$ cat src/rtl/vga_timing_pkg.sv
// Shared 640x480@60 timing defaults, coordinate type and derived-total helpers
// for the VGA raster generator and the renderers that consume its coordinates.
package vga_timing_pkg;

    localparam int DEF_H_VISIBLE = 640;
    localparam int DEF_H_FP      = 16;
    localparam int DEF_H_SYNC    = 96;
    localparam int DEF_H_BP      = 48;
    localparam int DEF_V_VISIBLE = 480;
    localparam int DEF_V_FP      = 10;
    localparam int DEF_V_SYNC    = 2;
    localparam int DEF_V_BP      = 33;

    typedef logic [9:0] coord_t;

    function automatic int h_total(int visible, int fp, int sync, int bp);
        return visible + fp + sync + bp;
    endfunction

    function automatic int v_total(int visible, int fp, int sync, int bp);
        return visible + fp + sync + bp;
    endfunction

endpackage

$ cat src/rtl/vga_sync_delay.sv
// Single-bit shift-register delay that lines the sync strobes up with the
// renderers' registered RGB; DEPTH=0 degenerates to a wire.
module vga_sync_delay #(
    parameter int   DEPTH     = 2,
    parameter logic RESET_VAL = 1'b1
) (
    input  logic clk,
    input  logic rst_n,
    input  logic d,
    output logic q
);

    if (DEPTH == 0) begin : g_pass
        assign q = d;
    end else begin : g_shift
        logic [DEPTH-1:0] stages;

        // NOTE: every delay stage is reset so the connector sees inactive sync right out of reset.
        always_ff @(posedge clk or negedge rst_n) begin
            if (!rst_n) begin
                stages <= {DEPTH{RESET_VAL}};
            end else begin
                stages[0] <= d;
                for (int i = 1; i < DEPTH; i++) begin
                    stages[i] <= stages[i-1];
                end
            end
        end

        assign q = stages[DEPTH-1];
    end

endmodule

$ cat src/rtl/vga_timing_gen.sv
// Raster timing generator: scan counters, display-enable, raw and pipeline-aligned
// sync strobes, plus a frame-end tick and completed-frame counter.
module vga_timing_gen import vga_timing_pkg::*; #(
    parameter int H_VISIBLE = DEF_H_VISIBLE,
    parameter int H_FP      = DEF_H_FP,
    parameter int H_SYNC    = DEF_H_SYNC,
    parameter int H_BP      = DEF_H_BP,
    parameter int V_VISIBLE = DEF_V_VISIBLE,
    parameter int V_FP      = DEF_V_FP,
    parameter int V_SYNC    = DEF_V_SYNC,
    parameter int V_BP      = DEF_V_BP,
    parameter int PIPE_DLY  = 2,
    parameter int FC_W      = 16
) (
    input  logic            vga_clk,
    input  logic            reset_n,
    output logic [9:0]      DrawX,
    output logic [9:0]      DrawY,
    output logic            blank,
    output logic            hs,
    output logic            vs,
    output logic            hs_d,
    output logic            vs_d,
    output logic            frame_end,
    output logic [FC_W-1:0] frame_count
);

    localparam int H_TOTAL = h_total(H_VISIBLE, H_FP, H_SYNC, H_BP);
    localparam int V_TOTAL = v_total(V_VISIBLE, V_FP, V_SYNC, V_BP);

    localparam coord_t H_LAST   = coord_t'(H_TOTAL - 1);
    localparam coord_t V_LAST   = coord_t'(V_TOTAL - 1);
    localparam coord_t H_VIS    = coord_t'(H_VISIBLE);
    localparam coord_t V_VIS    = coord_t'(V_VISIBLE);
    localparam coord_t HS_START = coord_t'(H_VISIBLE + H_FP);
    localparam coord_t HS_END   = coord_t'(H_VISIBLE + H_FP + H_SYNC - 1);
    localparam coord_t VS_START = coord_t'(V_VISIBLE + V_FP);
    localparam coord_t VS_END   = coord_t'(V_VISIBLE + V_FP + V_SYNC - 1);

    coord_t x_next;
    coord_t y_next;

    // NOTE: defaults first so no path through the block leaves a value held (no latch).
    always_comb begin
        x_next = DrawX + coord_t'(1);
        y_next = DrawY;
        if (DrawX == H_LAST) begin
            x_next = '0;
            y_next = (DrawY == V_LAST) ? coord_t'(0) : DrawY + coord_t'(1);
        end
    end

    // Qualifiers decode the next counter values so they land on the same edge as the counters.
    // NOTE: state updates use non-blocking assignments so all registers sample pre-edge values.
    always_ff @(posedge vga_clk or negedge reset_n) begin
        if (!reset_n) begin
            DrawX       <= '0;
            DrawY       <= '0;
            blank       <= 1'b1;
            hs          <= 1'b1;
            vs          <= 1'b1;
            frame_end   <= 1'b0;
            frame_count <= '0;
        end else begin
            DrawX     <= x_next;
            DrawY     <= y_next;
            blank     <= (x_next < H_VIS) && (y_next < V_VIS);
            hs        <= !((x_next >= HS_START) && (x_next <= HS_END));
            vs        <= !((y_next >= VS_START) && (y_next <= VS_END));
            frame_end <= (x_next == H_LAST) && (y_next == V_LAST);
            if (frame_end) begin
                frame_count <= frame_count + FC_W'(1);
            end
        end
    end

    vga_sync_delay #(
        .DEPTH    (PIPE_DLY),
        .RESET_VAL(1'b1)
    ) u_hs_delay (
        .clk  (vga_clk),
        .rst_n(reset_n),
        .d    (hs),
        .q    (hs_d)
    );

    vga_sync_delay #(
        .DEPTH    (PIPE_DLY),
        .RESET_VAL(1'b1)
    ) u_vs_delay (
        .clk  (vga_clk),
        .rst_n(reset_n),
        .d    (vs),
        .q    (vs_d)
    );

endmodule

$ cat config.mk
export PLATFORM = ihp-sg13g2
export DESIGN_NAME = vga_timing_gen
export DESIGN_NICKNAME = d
export VERILOG_FILES = /design/src/rtl/vga_timing_pkg.sv /design/src/rtl/vga_sync_delay.sv /design/src/rtl/vga_timing_gen.sv
export SDC_FILE = /design/constraint.sdc
export NUM_CORES = 1
export LEC_CHECK = 0
export ABC_AREA = 1
export BUFFER_PORTS_ARGS = -buffer_cell sg13g2_buf_2
export CAP_MARGIN = 30
export CORE_MARGIN = 25
export CORE_UTILIZATION = 40
export CTS_BUF_LIST = sg13g2_buf_2
export DETAILED_ROUTE_END_ITERATION = 10
export GPL_TIMING_DRIVEN = 1
export SYNTH_ARGS = -nofsm -noshare
export SYNTH_HDL_FRONTEND = slang
export SYNTH_SLANG_ARGS = --single-unit
$ cat constraint.sdc
create_clock -name vga_clk -period 2.2 [get_ports vga_clk]
set_clock_uncertainty 0.2 [all_clocks]
set_input_delay 0.22 -clock vga_clk [delete_from_list [all_inputs] [get_ports vga_clk]]
set_output_delay 0.22 -clock vga_clk [all_outputs]
set_load 0.03 [all_outputs]
==> flow_summary.yaml, run 1 <==
outcome:
  run_status: "completed"
clock_tree:
  cts_root_buffer: "buf_2"
  cts_tree: "done"
  cts-htree-levels: 3
  cts_buffers: 9
  cts-resized-gates: 0
  cts_buffer_depth: 2
  clock_latency_ps: 250
  clk_pin_slew_ps: 70
  cts.sinks: 44
global_routing:
  grt_pass1_vias: 1591
  grt_remaining_overflow: 0
  grt_max_degree: 9
  grt_pass1_wl_um: 10200
  grtUsageTotal_pct: 4.35
  antenna_found_initial: 0
critical_path:
  cp_top_family: "simple AND/OR/NAND/NOR gates"
  crit_arrival_ps: 1730
  critPathSlowestCell: "dfrbpq_1"
  crit_required_ps: 2130
  critPathKind: "reg2reg"
  r2r_slack_ps: 390
  endpoint_kind: "register"
  cpMostUsedCell: "nor2_1"
  crit_chain: "nand2_2 -> nor3_2 -> nand3_1 -> nor2_1 -> nor2_1 -> nor3_1 -> nand2_1 -> nor2_1 -> nand3_1 -> nor2_1"
  start_kind: "register"
  cpPeakStageDelay_ps: 240
  worst-path-buf-inv: 0
  crit_fanout: 5
detailed_routing:
  routed_wl_um: 6320
  drc: 0
  via_count: 1496
  wl_per_cell_um: 22.6
  via_per_inst: 5.36
  drt_iter0_markers: 74
  ant_nets: 0
  firstDrtPassIters: 4
cells_and_area:
  drive_above_1_share_pct: 25.8
  stdcell_area_um2: 4200
  area_growth_pct: 15.4
  most-common-layout-cells: "52 x buf_2, 44 x dfrbpq_1, 37 x inv_1"
  antennaDiodeCount: 0
  final_common_cell: "buf_2"
  fin_nets: 279
placed_design:
  hpwlAfterDp_um: 5040
  place.gp.congestion: 0.477
  io_buffer_count: 43
  place_area_um2: 4080
timing:
  slew_headroom_pct: 90.7
  finalSetupTns_ps: 0
  drv_fanout: 0
  fin_crit_sh_pct: 82.1
  worstMarginPinSlew_ps: 233
  setup_viol: 0
  min_period_ps: 1810
  finalHoldViolCount: 0
  fmax_mhz: 554
  rsz0062_at_grt: "no"
  maxSlewViolCount: 0
synthesis:
  postSynthAreaPerCell_um2: 16.9
  synth_cell_types: 22
  synth_area_um2: 3640
  synthesis.nets: 217
  synthFlopType: "dfrbpq_1"
  synth_cells: 215
  ys_seq_area_share_pct: 59.2
  ys_seq_elements: 44
  yosysWarnings: 1
power_and_ir_drop:
  p_leak_nw: 287
  power_mw: 1.33
  peakVddDrop_v: 0.00252
  p_per_area_nw_per_um2: 317
die:
  fp.coreArea_um2: 8580
  initial_core_util_pct: 42.4
  ios: 44
  die_area_um2: 21100
  std_cell_rows: 24
  die_y_um: 145
  die_w_um: 145
  nWellTaps: 0
min_path:
  hold_class: "reg2reg"
flow_run:
  max-cap-violations: 0
-- where the power goes --
| part | total [mW] | switching, mW | internal, mW |
|---|---|---|---|
| sequential | 1.06 | 0 | 1.06 |
| combinational | 0.0141 | 0.0107 | 0.00329 |
| clock | 0.251 | 0.165 | 0.0863 |
-- routing by layer --
| layer | up-vias | wire, um | global-route usage, % |
|---|---|---|---|
| Metal5 | - | 0 | 0 |
| Metal4 | 0 | 85 | 0 |
| Metal3 | 19 | 2810 | 6.78 |
| Metal2 | 645 | 3430 | 11.1 |
| Metal1 | 832 | - | - |
-- stage by stage --
stage | setup slack, ps | util [%] | std cells | hold slack [ps]
2_1_floorplan | 515 | - | 215 | -16.4
3_3_place_gp | 491 | 47.6 | 265 | -14.6
3_5_place_dp | 436 | 47.6 | 265 | -12.3
4_1_cts | 393 | 49.0 | 279 | 5.31
5_1_grt | 200 | 49.0 | 279 | 12.7
6_report | 395 | 49.0 | 279 | 2.69
-- flip-flops by register name (all words and copies together), names as in the netlist --
signal,cells
hs,1
u_vs_delay.g_shift.stages,2
u_hs_delay.g_shift.stages,2
DrawY,10
DrawX,10
frame_end,1
frame_count,16
blank,1
vs,1
-- what timing repair did --
action	4_1_cts	5_1_grt
setup buffers	0	0
hold endpoints to repair	2	0
hold buffers	1	0
-- synthesized netlist by cell type (4+ instances only) --
cell      number  area share [%]
a21oi_1        8             2.0
dfrbpq_1      44              59
inv_1         33             4.9
nand2_1       31             6.2
nand2_2        8             2.4
nand2b_1       5             1.2
nand3_1       15             3.7
nor2_1        27             5.4
nor2_2         4             1.2
nor2b_1        7             1.7
nor3_2         4             1.8
xnor2_1        7             2.8
xor2_1         8             3.2
-- cell families after synthesis --
logic type / share of synthesized area (%)
simple gates: 27.4
flops: 59.2
buf+inv: 4.94
xor+xnor: 5.98
compound gates: 2.49
-- final cells by class --
| class | instances | area [um2] |
|---|---|---|
| inverter | 33 | 180 |
| timing repair buffer | 51 | 457 |
| clock buffer | 9 | 81.6 |
| clock inverter | 4 | 21.8 |
| fill | 516 | 4380 |
| sequential | 44 | 2160 |
| multi-input combinational | 138 | 1300 |
-- worst paths after layout --
kind / startpoint / endpoint / cells after the start
worst max-delay path: DrawX[1] / frame_end / 10
worst min-delay path: u_hs_delay.g_shift.stages[0] / u_hs_delay.g_shift.stages[1] / 0
worst max register to register: DrawX[1] / frame_end / 10
worst min register to register: u_hs_delay.g_shift.stages[0] / u_hs_delay.g_shift.stages[1] / 0
max in group asynchronous: reset_n / frame_count[8] / 4
min in group asynchronous: reset_n / DrawX[6] / 2
(Power assumes the default switching activity.)
==> run 2: changes to the inputs <==
==> constraint.sdc (replaced) <==
create_clock -name vga_clk -period 1.45 [get_ports vga_clk]
set_clock_uncertainty 0.2 [all_clocks]
set_input_delay 0.145 -clock vga_clk [delete_from_list [all_inputs] [get_ports vga_clk]]
set_output_delay 0.145 -clock vga_clk [all_outputs]
set_load 0.03 [all_outputs]
==> run 2 against run 1 <==
  * The run now ends with setup timing unresolved
  * Clock-buffer cell count is 3 higher
  * Largest power group unchanged
  * Setup slack worse by 520 ps
  * Largest cell class unchanged
  * Maximum frequency is 14% higher
  * Clock power is 79% higher
  * Critical path depth is 1 higher
  * Die area stayed put
  * Critical endpoint unchanged
==> flow_summary.yaml, run 2 (synthesized netlist as in run 1, its figures left out) <==
die:
  std_cell_rows: 24
  initial_core_util_pct: 42.4
  die_area_um2: 21100
  ios: 44
  fp.coreArea_um2: 8580
  die_y_um: 145
  die_w_um: 145
  nWellTaps: 0
critical_path:
  worst-path-buf-inv: 1
  critPathSlowestCell: "dfrbpq_2"
  crit_arrival_ps: 1520
  crit_chain: "nand2_2 -> nor3_2 -> nand3_1 -> buf_2 -> xnor2_1 -> nand2_1 -> nor2_2 -> nand3_1 -> nor2_1 -> nand3_1 -> nor2_1"
  endpoint_kind: "register"
  crit_required_ps: 1390
  crit_fanout: 4
  cp_top_family: "simple AND/OR/NAND/NOR gates"
  cpMostUsedCell: "nand3_1"
  start_kind: "register"
  critPathKind: "reg2reg"
  cpPeakStageDelay_ps: 200
global_routing:
  grt_pass1_vias: 1901
  antenna_found_initial: 0
  grt_pass1_wl_um: 11700
  grtUsageTotal_pct: 4.92
  grt_remaining_overflow: 0
  grt_max_degree: 9
timing:
  min_period_ps: 1580
  worstMarginPinSlew_ps: 228
  rsz0062_at_grt: "yes"
  holdWs_ps: 3.07
  drv_fanout: 0
  setup_ws_ps: -130
  slew_headroom_pct: 90.9
  finalSetupTns_ps: -573
  setup_viol: 8
  fin_crit_sh_pct: 109
  fmax_mhz: 633
  finalHoldViolCount: 0
  maxSlewViolCount: 0
detailed_routing:
  drt_iter0_markers: 73
  via_count: 1795
  routed_wl_um: 7310
  wl_per_cell_um: 19.8
  via_per_inst: 4.86
  drc: 0
  firstDrtPassIters: 4
  ant_nets: 0
cells_and_area:
  final_common_cell: "buf_1"
  final_util_pct: 58.0
  largest_register_ffs: 16
  most-common-layout-cells: "86 x buf_1, 62 x buf_2, 34 x inv_1"
  area_growth_pct: 36.8
  antennaDiodeCount: 0
  top_regs: "frame_count x16, DrawX x10, DrawY x10"
  regMostFlops: "frame_count"
  drive_above_1_share_pct: 31.2
  fin_nets: 366
placed_design:
  hpwlAfterDp_um: 5530
  place.gp.congestion: 0.476
  io_buffer_count: 43
min_path:
  hold_class: "reg2reg"
clock_tree:
  cts-htree-levels: 3
  cts_tree: "done"
  clk_pin_slew_ps: 70
  cts.sinks: 44
  cts_buffers: 9
  cts_root_buffer: "buf_2"
  cts_buffer_depth: 2
  clock_latency_ps: 270
outcome:
  violations: "setup timing"
  run_status: "finished, violations left"
flow_run:
  max-cap-violations: 0
power_and_ir_drop:
  peakVddDrop_v: 0.00281
  p_per_area_nw_per_um2: 419
  p_leak_nw: 248
-- run 2: worst reg2reg max path, delay by kind of cell (launching register included) --
family	cells	stage delay (ps)
XOR/XNOR	1	100
buffers and inverters	1	130
flip-flops	1	200
AND/OR/NAND/NOR	9	830
-- run 2: path summary, 6_finish.rpt --
path,startpoint,end,slack (ps),cells after the start
max,DrawX[3],frame_end,-130,11
min,u_hs_delay.g_shift.stages[0],u_hs_delay.g_shift.stages[1],3,0
max reg2reg,DrawX[3],frame_end,-130,11
min reg2reg,u_hs_delay.g_shift.stages[0],u_hs_delay.g_shift.stages[1],3,0
max in group asynchronous,reset_n,u_vs_delay.g_shift.stages[0],410,4
min in group asynchronous,reset_n,hs,280,2
-- run 2: power breakdown --
group	total (mW)	internal (mW)	switching, mW
Combinational	0.0219	0.00558	0.0163
Clock	0.450	0.170	0.279
Sequential	1.61	1.61	0
-- run 2: cell type report --
cell class	instances	area, um2
timing repair buffer	138	1110
clock buffer	12	109
sequential	44	2180
clock inverter	4	21.8
fill	489	3600
multi-input combinational	138	1380
inverter	33	185
-- run 2: timing repair --
action | CTS | global route
setup buffers | 14 | 9
endpoints found under the hold margin | 2 | 0
endpoints found under the setup margin | 10 | 15
pin swaps | 9 | 13
resized for setup | 7 | 18
hold buffers | 2 | 0
-- run 2: metrics by stage --
step,instance area (um2),total power [mW],setup WS (ps),instances
global placement,4590,1.67,-120,330
CTS,4870,2.10,-110,362
finish,4980,2.09,-130,369
detailed placement,4590,1.67,-154,330
floorplan,3670,1.65,-186,215
global route,4980,2.16,-241,369
-- run 2: metal layers --
layer / routed length [um] / global-route usage [%] / vias up
Metal5: 0 / 0 / -
Metal4: 190 / 0.170 / 0
Metal3: 2890 / 6.88 / 25
Metal2: 4230 / 13.4 / 771
Metal1: - / - / 999
==> run 3: changes to the inputs <==
--- a/config.mk
+++ b/config.mk
@@ -10,7 +10,6 @@
 export CAP_MARGIN = 30
 export CORE_MARGIN = 25
 export CORE_UTILIZATION = 40
-export CTS_BUF_LIST = sg13g2_buf_2
 export DETAILED_ROUTE_END_ITERATION = 10
 export GPL_TIMING_DRIVEN = 1
 export SYNTH_ARGS = -nofsm -noshare
==> run 3 against run 2 <==
  * The flow still finishes with violations (setup timing)
  * Die area is the same
  * Non-clock buffer count shrank 1
  * Register-to-register slack gained 30 ps
  * Cell count shrank 0.27%
  * Critical endpoint unchanged
  * Largest power group unchanged
  * Total power grew 5.3%
==> flow_summary.yaml, run 3 (synthesized netlist as in run 1, its figures left out) <==
power_and_ir_drop:
  peakVddDrop_v: 0.00258
  p_leak_nw: 247
  p_per_area_nw_per_um2: 438
clock_tree:
  cts-htree-levels: 3
  cts.sinks: 44
  clk_pin_slew_ps: 50
  cts_buffer_depth: 2
  clock_latency_ps: 240
  cts_tree: "done"
  cts_root_buffer: "buf_4"
  cts_buffers: 9
global_routing:
  grtUsageTotal_pct: 4.82
  grt_pass1_vias: 1904
  grt_max_degree: 9
  antenna_found_initial: 0
  grt_pass1_wl_um: 11600
  grt_remaining_overflow: 0
die:
  die_y_um: 145
  std_cell_rows: 24
  ios: 44
  nWellTaps: 0
  fp.coreArea_um2: 8580
  die_area_um2: 21100
  initial_core_util_pct: 42.4
  die_w_um: 145
timing:
  min_period_ps: 1550
  worstMarginPinSlew_ps: 223
  maxSlewViolCount: 0
  slew_headroom_pct: 91.1
  fin_crit_sh_pct: 107
  drv_fanout: 0
  setup_viol: 8
  rsz0062_at_grt: "yes"
  setup_ws_ps: -103
  fmax_mhz: 644
  finalHoldViolCount: 0
  finalSetupTns_ps: -469
min_path:
  hold_class: "reg2reg"
  worstHoldStart: "hs"
  worstHoldPathCells: 0
  worstHoldEndpoint: "u_hs_delay.g_shift.stages[0]"
outcome:
  violations: "setup timing"
  run_status: "finished, violations left"
critical_path:
  endpoint_kind: "register"
  start_kind: "register"
  crit_required_ps: 1360
  timing.rr.start: "DrawX[2]"
  rr_worst_depth: 11
  crit_arrival_ps: 1460
  r2r_slack_ps: -100
  regToRegEndpoint: "frame_end"
  crit_fanout: 4
  critPathKind: "reg2reg"
detailed_routing:
  drc: 0
  firstDrtPassIters: 4
  ant_nets: 0
  via_count: 1786
  via_per_inst: 4.85
  routed_wl_um: 7240
  drt_iter0_markers: 91
  wl_per_cell_um: 19.7
cells_and_area:
  regMostFlops: "frame_count"
  final_util_pct: 58.5
  most-common-layout-cells: "87 x buf_1, 50 x buf_2, 34 x inv_1"
  final_common_cell: "buf_1"
  area_growth_pct: 37.9
  largest_register_ffs: 16
  fin_nets: 365
  antennaDiodeCount: 0
  multi_input_area_um2: 1370
  fillers: 481
  regArea_um2: 2180
  drive_above_1_share_pct: 29.9
  top_regs: "frame_count x16, DrawX x10, DrawY x10"
placed_design:
  hpwlAfterDp_um: 5530
  pre_cts_slack_ps: -154
  io_buffer_count: 43
  place.gp.congestion: 0.476
flow_run:
  max-cap-violations: 0
## run 3: timing repair
| item | in CTS | in global routing |
|---|---|---|
| pin swaps | 10 | 12 |
| hold endpoints to repair | 3 | 0 |
| hold buffers | 3 | 0 |
| resized for setup | 6 | 17 |
| setup buffers | 16 | 5 |
| endpoints found under the setup margin | 9 | 15 |
## run 3: final cells by class
class / instances / area share (%)
repair buffers: 137 / 22.2
multi-input cells: 138 / 27.3
flip-flops and latches: 44 / 43.3
clock buffers: 12 / 3.04
clock inverters: 4 / 0.434
inverters: 33 / 3.69
## run 3: critical path: stages (launching register included)
cell      delay, ps
dfrbpq_2        190
nand2_2          60
nor3_2          150
nand3_1         170
buf_2           120
xnor2_1         100
nand2_1          90
nor2_2           60
nand3_1          80
nor2_1           80
nand3_1          80
nor2_1           60
## run 3: through the flow
stage	total power [mW]	cell area [um2]	cells	hold WS (ps)
finish	2.20	5020	368	6.41
CTS	2.22	4940	365	7.63
floorplan	1.65	3670	215	-16.4
global route	2.27	5020	368	16.7
global placement	1.67	4590	330	-15.8
detailed placement	1.67	4590	330	-11.2
## run 3: layer usage
metal | wire length (um) | track usage (%)
Metal2 | 4220 | 12.7
Metal4 | 126 | 0.213
Metal5 | 0 | 0
Metal3 | 2890 | 7.05
## run 3: how the worst max path moves through the flow
stage	startpoint	endpoint	depth (start not counted)
2_1_floorplan	frame_end	frame_count[15]	11
3_3_place_gp	DrawX[3]	frame_end	13
3_5_place_dp	DrawX[3]	frame_end	13
4_1_cts	DrawX[1]	frame_end	10
5_1_grt	DrawX[2]	frame_end	11
6_report	DrawX[2]	frame_end	11
## run 3: power by group
part | total [mW] | internal (mW) | switching [mW]
clock network | 0.548 | 0.260 | 0.288
logic | 0.0219 | 0.00558 | 0.0163
registers | 1.63 | 1.63 | 0
total | 2.20 | 1.89 | 0.304
